$ cat config.mk
export PLATFORM = asap7
export DESIGN_NAME = piso_serializer
export DESIGN_NICKNAME = d
export VERILOG_FILES = /design/src/rtl/piso_serializer.sv
export SDC_FILE = /design/constraint.sdc
export NUM_CORES = 1
export LEC_CHECK = 0
export ABC_AREA = 1
export BUFFER_PORTS_ARGS = -buffer_cell BUFx2_ASAP7_75t_R
export CELL_PAD_IN_SITES_DETAIL_PLACEMENT = 2
export CELL_PAD_IN_SITES_GLOBAL_PLACEMENT = 2
export CORE_AREA = 1 1 6.8 7
export CORNER = BC
export DETAILED_ROUTE_END_ITERATION = 7
export DIE_AREA = 0 0 7.8 8
export PLACE_DENSITY = 0.79
export REMOVE_ABC_BUFFERS = 1
export SLEW_MARGIN = 20
export SYNTH_ARGS = -nofsm -noshare
export SYNTH_HDL_FRONTEND = slang
export SYNTH_SLANG_ARGS = --single-unit
export TNS_END_PERCENT = 50
$ cat constraint.sdc
# times in ps, capacitances in fF
create_clock -name clk -period 140 [get_ports clk]
set_input_delay 21 -clock clk [delete_from_list [all_inputs] [get_ports clk]]
set_output_delay 21 -clock clk [all_outputs]
set_load 0.5 [all_outputs]
$ cat src/rtl/piso_serializer.sv
// Parallel-in serial-out shifter with a two-state FSM. It supports zero-gap back-to-back words
// (a new word is accepted during the last bit) and asynchronous abort via clear.
module piso_serializer #(
  parameter int WIDTH     = 8,
  parameter bit MSB_FIRST = 1'b1
) (
  input  logic             clk,
  input  logic             clear,
  input  logic [WIDTH-1:0] din,
  input  logic             din_valid,
  output logic             ready,
  output logic             serial_out,
  output logic             bit_valid,
  output logic             last_bit,
  output logic             busy
);

  localparam int CW = $clog2(WIDTH);

  typedef enum logic {IDLE = 1'b0, SHIFT = 1'b1} state_t;

  state_t           state_q, state_d;
  logic [WIDTH-1:0] sreg_q, sreg_d;
  logic [CW-1:0]    cnt_q, cnt_d;
  logic             at_end;
  logic             load;

  assign at_end = (state_q == SHIFT) && (cnt_q == CW'(WIDTH - 1));
  assign load   = din_valid && ready;

  always_ff @(posedge clk or posedge clear) begin
    if (clear) state_q <= IDLE;
    else       state_q <= state_d;
  end

  always_comb begin
    state_d = state_q;
    case (state_q)
      IDLE:    if (load) state_d = SHIFT;
      SHIFT:   if (at_end && !load) state_d = IDLE;
      default: state_d = IDLE;
    endcase
  end

  // Zeros are shifted in behind the data, so the output bit reads 0 once the word has drained.
  always_comb begin
    ready      = (state_q == IDLE) || at_end;
    busy       = (state_q == SHIFT);
    bit_valid  = (state_q == SHIFT);
    last_bit   = at_end;
    serial_out = MSB_FIRST ? sreg_q[WIDTH-1] : sreg_q[0];
  end

  always_comb begin
    sreg_d = sreg_q;
    cnt_d  = cnt_q;
    if (load) begin
      sreg_d = din;
      cnt_d  = '0;
    end else if (state_q == SHIFT) begin
      sreg_d = MSB_FIRST ? {sreg_q[WIDTH-2:0], 1'b0} : {1'b0, sreg_q[WIDTH-1:1]};
      cnt_d  = at_end ? '0 : cnt_q + CW'(1);
    end
  end

  always_ff @(posedge clk or posedge clear) begin
    if (clear) begin
      sreg_q <= '0;
      cnt_q  <= '0;
    end else begin
      sreg_q <= sreg_d;
      cnt_q  <= cnt_d;
    end
  end

endmodule

==> flow_summary.json, run 1 <==
{
  "reg2reg_from": "cnt_q[0]",
  "dr.pass1.iters": 1,
  "htree_levels": 1,
  "hp-class": "input pin to flop",
  "p_leak_nw": 8.09,
  "cts-root-buf": "BUFx2",
  "synth-xor-area-share_pct": 0,
  "antenna_cells": 0,
  "finalWorstSetupSlack_ps": -23.3,
  "skew_ps": 2.20,
  "stdcell_count": 155,
  "rsz0062_at_grt": "true",
  "synth.distinct_cells": 14,
  "grt_usage_pct": 4.75,
  "tritoncts": "built",
  "violations": "negative setup slack",
  "coreArea_um2": 32.5,
  "yosys.area_share.simple_pct": 30.2,
  "ir_worst_vdd_mv": 18.1,
  "clk_latency_ps": 31,
  "hold_viol": 0,
  "max_slew.worst_pin.slew_ps": 77.0,
  "cp-startpoint": "cnt_q[0]",
  "crit_slowest_cell": "DFFASRHQNx1",
  "syn_inst": 76,
  "yosysSeqAreaShare_pct": 45.8,
  "crit_path_frequent_cell": "NOR2x2",
  "design_power_total_mw": 0.718,
  "path_class": "flop to output pin",
  "place_inst": 147,
  "synth-seq-cells": 12,
  "io_pins": 16,
  "synth_comb_area_leader": "simple AND/OR/NAND/NOR gates",
  "yosysWarnings": 1,
  "grt_pass1_vias": 778,
  "hold_start": "din[2]",
  "cts-buffers-inserted": 3,
  "fmax_ghz": 6.12,
  "drc": 0,
  "critPathTopFamily": "flip-flops",
  "wl_m4_um": 7,
  "cp_num_buf_inv": 2,
  "maxSlewHeadroom_pct": 75.9,
  "setup_viol": 12,
  "post-route-period-util_pct": 117,
  "crit_required_ps": 119,
  "drtIter0Drc": 0,
  "cts_sinks": 12,
  "period_needed_ps": 163,
  "place_congestion": 0.464,
  "via_per_inst": 5.05,
  "dr_wl_m3_um": 118,
  "dp_hpwl_um": 161,
  "clockBufferDepth": 2,
  "dieArea_um2": 62.4,
  "portBuffers": 15,
  "wl_um": 227,
  "clk_pin_slew_ps": 19,
  "p_per_area_nw_per_um2": 49700,
  "die_w_um": 7.80,
  "start_util_pct": 30.6,
  "syn_area_um2": 9.93,
  "crit_fanout": 2,
  "crit_path_cell_trace": "NOR2x2 > NAND2x2 > BUFx6f > NOR2x2 > BUFx3",
  "drt-wirelength-per-cell_um": 1.46,
  "cp-start-kind": "flop",
  "drv_cap": 0,
  "row_count": 21,
  "crit_arrival_ps": 142,
  "crit_path_end_kind": "output pin",
  "drive_gt1_share_pct": 38.1,
  "synth_compound_area_share_pct": 14.2,
  "area.growth.synth_to_final_pct": 45.4,
  "via_count": 783,
  "synth_fa_ha_area_share_pct": 0,
  "status": "finished, violations left",
  "gr-total-overflow": 0,
  "max_stage_delay_ps": 50,
  "grt_first_pass_wirelength_um": 360,
  "maxSlewViolCount": 0,
  "detail-route-antenna-nets": 0,
  "wl_m2_um": 89,
  "synth_area_per_cell_um2": 0.131,
  "grt_max_degree": 13,
  "layout.nets": 125,
  "die_y_um": 8
}
-- cells by family after synthesis --
logic type	after synthesis
and+or+nand+nor	33
buffers and inverters	17
AOI/OAI and AO/OA	13
DFF	12
other	1
-- worst paths after layout --
path,to,slack [ps],depth (start not counted)
worst max-delay path,last_bit,-23,5
worst min-delay path,sreg_q[2],1,3
worst max register to register,cnt_q[0],-20,8
worst min register to register,sreg_q[7],46,3
max in group asynchronous,sreg_q[2],121,2
min in group asynchronous,sreg_q[4],5,2
-- worst register-to-register path, delay by kind of cell, from the launching register on --
kind	cells	stage delay, ps
AO/OA/AOI/OAI	1	10
buffers and inverters	3	42
AND/OR/NAND/NOR	4	47
flip-flops	1	50
-- state kept, by name, indices dropped and copies added, names as in the netlist --
signal and flops:
sreg_q 8, cnt_q 3, bit_valid 1
-- metrics by stage --
step	worst slack, ps	hold WS, ps	utilization (%)	area, µm²	TNS, ps
2_1_floorplan	-11.1	22.1	-	10.2	-100
3_3_place_gp	1.77	34.8	40.3	13.1	0
3_5_place_dp	-1.53	35.2	40.3	13.1	-4.58
4_1_cts	-22.6	0.551	43.2	14.0	-181
5_1_grt	-28.7	0.810	44.5	14.4	-258
6_report	-23.3	1.48	44.5	14.4	-199
-- power by group --
| part | switching [mW] | leakage, nW | internal, mW |
|---|---|---|---|
| Clock | 0.0466 | 0.283 | 0.0608 |
| Sequential | 0.0283 | 1.33 | 0.189 |
| Combinational | 0.218 | 6.47 | 0.174 |
| Total | 0.293 | 8.09 | 0.424 |
-- Yosys cell counts, drive strengths merged --
library cell | count | share of area, %
NAND2 | 18 | 16
INV | 15 | 7.0
DFFASRHQN | 12 | 46
AND3 | 9 | 7.9
AOI21 | 9 | 11
NOR2 | 6 | 5.9
AO21 | 3 | 2.6
BUF | 2 | 2.2
OA21 | 1 | 1.0
TIEHI | 1 | 0.44
-- cell usage in the layout, fill, tap and decap left out --
cell          n
NOR2x1        4
NOR2x2        2
AOI21x1       9
TIEHIx1      12
INVx1        12
OA21x2        1
AO21x1        3
BUFx3         9
DFFASRHQNx1  12
NAND2x1       9
BUFx6f        3
AND3x1        9
BUFx8         1
NAND2x2       9
BUFx2        15
INVx2         3
-- what timing repair did --
item	CTS	global route
setup buffers	2	1
setup endpoints to repair	10	13
hold buffers	0	1
hold endpoints to repair	0	1
resized for setup	8	6
pin swaps	5	10
-- routing by layer --
layer	GRT usage (%)	part of all wire, %	vias up
M1	-	-	293
M2	9.54	39	449
M3	9.80	52	28
M4	1.36	3.1	13
M5	2.52	4.8	0
M6	0	0	0
M7	0	0	-
-- area by class of cell --
cell class              count  area, µm²
tie cells                  12      0.525
inverters                  15      0.700
clock buffers               4      0.394
repair buffers             24       2.10
well taps                  42       1.22
multi-input cells          46       4.94
flip-flops and latches     12       4.55
fillers                   215       18.0
Note: power is estimated with default switching activity, not from simulation.
==> run 2: changes to the inputs <==
- SKIP_CTS_REPAIR_TIMING: not set -> 1
==> run 2 against run 1 <==
  * Highest routed layer unchanged
  * Power shrank 3.2%
  * Critical path depth is the same
  * The run still ends with negative setup slack unresolved
  * Core utilization shrank 0.49 points
==> flow_summary.json, run 2 (synthesis gave the netlist of run 1 again) <==
{
  "crit_slowest_cell": "DFFASRHQNx1",
  "drive_gt1_share_pct": 35.1,
  "grt_pass1_vias": 762,
  "hp-class": "input pin to flop",
  "gr-total-overflow": 0,
  "drt-wirelength-per-cell_um": 1.40,
  "p_int_mw": 0.420,
  "violations": "negative setup slack",
  "p_per_area_nw_per_um2": 48700,
  "drc": 0,
  "largest_reg_flops": 8,
  "period_needed_ps": 165,
  "p_leak_nw": 7.80,
  "grt_max_degree": 13,
  "path_class": "flop to output pin",
  "clk_latency_ps": 30,
  "area.growth.synth_to_final_pct": 43.8,
  "io_pins": 16,
  "crit_path_cell_trace": "NOR2x2 > NAND2x2 > BUFx6f > NOR2x2 > BUFx3",
  "post-route-period-util_pct": 118,
  "p_clk_share_pct": 15.1,
  "seq_power_share_pct": 31.3,
  "setup_viol": 11,
  "start_util_pct": 30.6,
  "ir_worst_vdd_mv": 17.5,
  "dr.pass1.iters": 1,
  "crit_required_ps": 119,
  "tritoncts": "built",
  "die_y_um": 8,
  "drv_cap": 0,
  "maxSlewHeadroom_pct": 76.4,
  "via_per_inst": 4.95,
  "place_congestion": 0.464,
  "crit_arrival_ps": 144,
  "cp-start-kind": "flop",
  "switching_share_pct": 39.5,
  "coreArea_um2": 32.5,
  "skew_ps": 1.94,
  "cts_sinks": 12,
  "die_w_um": 7.80,
  "dpl_cell_area_um2": 13.1,
  "via_count": 772,
  "regMostFlops": "sreg_q",
  "cts-buffers-inserted": 3,
  "grt_first_pass_wirelength_um": 336,
  "row_count": 21,
  "fin_area_um2": 14.3,
  "dieArea_um2": 62.4,
  "final_util_pct": 44.0,
  "crit_path_end_kind": "output pin",
  "maxSlewViolCount": 0,
  "rsz0062_at_grt": "true",
  "status": "finished, violations left",
  "clk_pin_slew_ps": 18,
  "dp_hpwl_um": 161,
  "finalWorstSetupSlack_ps": -24.8,
  "clockBufferDepth": 2,
  "portBuffers": 15,
  "max_stage_delay_ps": 50,
  "crit_fanout": 3,
  "cts-root-buf": "BUFx2",
  "final_common_cell": "BUFx2",
  "drtIter0Drc": 0,
  "final_cell_mix": "BUFx2 (16), NAND2x1 (13), INVx1 (12), DFFASRHQNx1 (12), TIEHIx1 (12)",
  "grt_usage_pct": 4.44,
  "fmax_ghz": 6.07,
  "pwr-share-comb_pct": 53.6,
  "htree_levels": 1,
  "hold_viol": 0,
  "max_slew.worst_pin.slew_ps": 75.5,
  "crit_path_frequent_cell": "NOR2x2",
  "detail-route-antenna-nets": 0,
  "switchingPower_mw": 0.274,
  "wl_um": 218,
  "antenna_cells": 0,
  "layout.nets": 126
}
-- run 2: critical path, delay by kind of cell (launching register included) --
family / cells / cell delay (ps)
buffers and inverters: 2 / 28
flip-flops: 1 / 50
AND/OR/NAND/NOR: 3 / 34
-- run 2: final timing paths --
| path | start | slack (ps) | end | depth (start not counted) |
|---|---|---|---|---|
| setup / recovery | cnt_q[1] | -25 | last_bit | 5 |
| hold / removal | din[0] | 0.9 | sreg_q[0] | 2 |
| setup reg to reg | cnt_q[1] | -19 | sreg_q[5] | 8 |
| hold reg to reg | sreg_q[6] | 48 | sreg_q[7] | 3 |
| max in group asynchronous | clear | 121 | sreg_q[3] | 2 |
| min in group asynchronous | clear | 5 | sreg_q[7] | 2 |
-- run 2: layer usage --
metal | global-route usage [%] | share of wire, % | wire (µm)
M7 | 0 | 0 | 0
M6 | 0 | 0 | 0
M5 | 2.52 | 4.1 | 9
M4 | 1.36 | 4.1 | 9
M3 | 9.51 | 54 | 118
M2 | 8.24 | 37 | 80
-- run 2: layout make-up --
type                    count  area (µm²)
fillers                   225        18.2
multi-input cells          46        4.71
flip-flops and latches     12        4.55
repair buffers             25        2.17
well taps                  42        1.22
inverters                  15       0.700
tie cells                  12       0.525
clock buffers               4       0.394
-- run 2: power groups by stage --
stage	clock network, mW	logic [mW]	registers (mW)
CTS	0.107	0.325	0.218
finish	0.105	0.372	0.217
detailed placement	0	0.323	0.221
global placement	0	0.317	0.220
global route	0.111	0.392	0.220
floorplan	0	0.221	0.228
-- run 2: stage by stage --
step	cells	setup TNS [ps]	worst slack, ps	hold slack [ps]	total power [mW]
floorplan	85	-100	-11.1	22.1	0.448
global placement	147	0	1.77	34.8	0.537
detailed placement	147	-4.58	-1.53	35.2	0.545
CTS	151	-85.2	-30.4	0.539	0.650
global route	156	-247	-30.7	-0.279	0.723
finish	156	-188	-24.8	0.898	0.695
==> run 3: changes to the inputs <==
- BUFFER_PORTS_ARGS: -buffer_cell BUFx2_ASAP7_75t_R -> -buffer_cell BUFx3_ASAP7_75t_R
- HOLD_SLACK_MARGIN: not set -> 2.0
==> run 3 against run 2 <==
  * The run still ends with negative setup slack unresolved
  * Die area unchanged
  * Global-route usage up 0.059 points
  * Sequential cell count unchanged
  * Count of clock-buffer cells in the layout unchanged
  * Critical endpoint unchanged
==> flow_summary.json, run 3 (synthesis gave the netlist of run 1 again) <==
{
  "row_count": 21,
  "maxSlewViolCount": 0,
  "crit_slowest_cell": "DFFASRHQNx1",
  "drt-wirelength-per-cell_um": 1.37,
  "reg2reg_from": "cnt_q[1]",
  "hold_viol": 0,
  "clk_pin_slew_ps": 18,
  "crit_required_ps": 119,
  "p_per_area_nw_per_um2": 47300,
  "finalWorstSetupSlack_ps": -25.2,
  "cts-buffers-inserted": 3,
  "p_leak_nw": 8.17,
  "coreArea_um2": 32.5,
  "grt_usage_pct": 4.50,
  "critPathTopFamily": "flip-flops",
  "regArea_um2": 4.55,
  "clk_latency_ps": 31,
  "period_needed_ps": 165,
  "design_power_total_mw": 0.700,
  "via_per_inst": 4.83,
  "cp_num_buf_inv": 2,
  "gr-total-overflow": 0,
  "status": "finished, violations left",
  "drc": 0,
  "dpl_cell_area_um2": 13.3,
  "drtIter0Drc": 3,
  "final.fill_count": 229,
  "final_common_cell": "BUFx3",
  "antenna_cells": 0,
  "cts_sinks": 12,
  "r2r_end": "sreg_q[4]",
  "stdcell_count": 161,
  "grt_pass1_vias": 780,
  "violations": "negative setup slack",
  "htree_levels": 1,
  "crit_path_frequent_cell": "NOR2x2",
  "drive_gt1_share_pct": 37.8,
  "largest_reg_flops": 8,
  "ir_worst_vdd_mv": 18.8,
  "tritoncts": "built",
  "fin_area_um2": 14.8,
  "max_slew.worst_pin.slew_ps": 78.3,
  "grt_first_pass_wirelength_um": 342,
  "setup_viol": 10,
  "max_stage_delay_ps": 50,
  "dr.pass1.iters": 2,
  "post-route-period-util_pct": 118,
  "start_util_pct": 30.6,
  "wl_um": 220,
  "cts-root-buf": "BUFx2",
  "cp-start-kind": "flop",
  "r2r_cells": 8,
  "hp-class": "input pin to async pin",
  "die_w_um": 7.80,
  "crit_fanout": 3,
  "drv_cap": 0,
  "fmax_ghz": 6.05,
  "via_count": 778,
  "portBuffers": 15,
  "rsz0062_at_grt": "true",
  "dp_hpwl_um": 161,
  "dieArea_um2": 62.4,
  "reg2reg_slack_ps": -22,
  "die_y_um": 8,
  "layout.nets": 131,
  "skew_ps": 2.19,
  "crit_path_end_kind": "output pin",
  "place_congestion": 0.459,
  "maxSlewHeadroom_pct": 75.5,
  "place_inst": 147,
  "crit_path_cell_trace": "NOR2x2 > NAND2x2 > BUFx6f > NOR2x2 > BUFx3",
  "final_cell_mix": "BUFx3 (19), NAND2x1 (13), INVx1 (12), DFFASRHQNx1 (12), TIEHIx1 (12)",
  "clockBufferDepth": 2,
  "io_pins": 16,
  "path_class": "flop to output pin",
  "pre_cts_ws_ps": -0.730,
  "detail-route-antenna-nets": 0,
  "crit_arrival_ps": 144,
  "multi_input_area_um2": 4.71,
  "area.growth.synth_to_final_pct": 48.9,
  "regMostFlops": "sreg_q",
  "grt_max_degree": 13
}
run 3: cell types whose count changed in the layout (fill, tap and decap cells not counted):
cell,delta
BUFx3,+10
BUFx2,-5
run 3: power breakdown:
group	total (mW)	switching, mW	internal (mW)
Sequential	0.217	0.0283	0.189
Combinational	0.375	0.202	0.173
Clock	0.107	0.0461	0.0608
Total	0.700	0.277	0.423
run 3: routing by layer:
layer / global-route usage, % / wire, µm
M7: 0 / 0
M6: 0 / 0
M5: 2.78 / 11
M4: 1.49 / 10
M3: 9.11 / 111
M2: 8.68 / 86
run 3: layout make-up:
| type | instances | share of cell area, % |
|---|---|---|
| tap | 42 | 8.28 |
| clock buffer | 4 | 2.66 |
| sequential | 12 | 30.8 |
| tie | 12 | 3.55 |
| timing repair buffer | 30 | 18.1 |
| multi-input combinational | 46 | 31.9 |
| inverter | 15 | 4.73 |
run 3: worst reg2reg max path, stage delays in order (launching register included):
cell         delay [ps]
DFFASRHQNx1          50
NOR2x2               15
NAND2x2              14
BUFx3                15
INVx2                 5
AOI21x1              10
BUFx6f               19
NAND2x1              11
NAND2x1              10
run 3: worst max-delay path by stage:
stage / depth (start not counted) / endpoint / slack, ps / start
global route: 5 / last_bit / -30 / cnt_q[1]
CTS: 5 / ready / -31 / cnt_q[0]
finish: 5 / last_bit / -25 / cnt_q[1]
floorplan: 4 / sreg_q[1] / -11 / bit_valid
global placement: 7 / sreg_q[1] / 2 / cnt_q[0]
detailed placement: 7 / sreg_q[6] / -0.7 / cnt_q[0]
run 3: stage by stage:
step	setup TNS (ps)	hold WS, ps	util (%)
6_report	-203	4.10	45.6
5_1_grt	-248	4.89	45.6
4_1_cts	-96.8	-1.17	42.1
3_5_place_dp	-1.88	34.2	40.9
3_3_place_gp	0	33.6	40.9
2_1_floorplan	-100	22.1	-
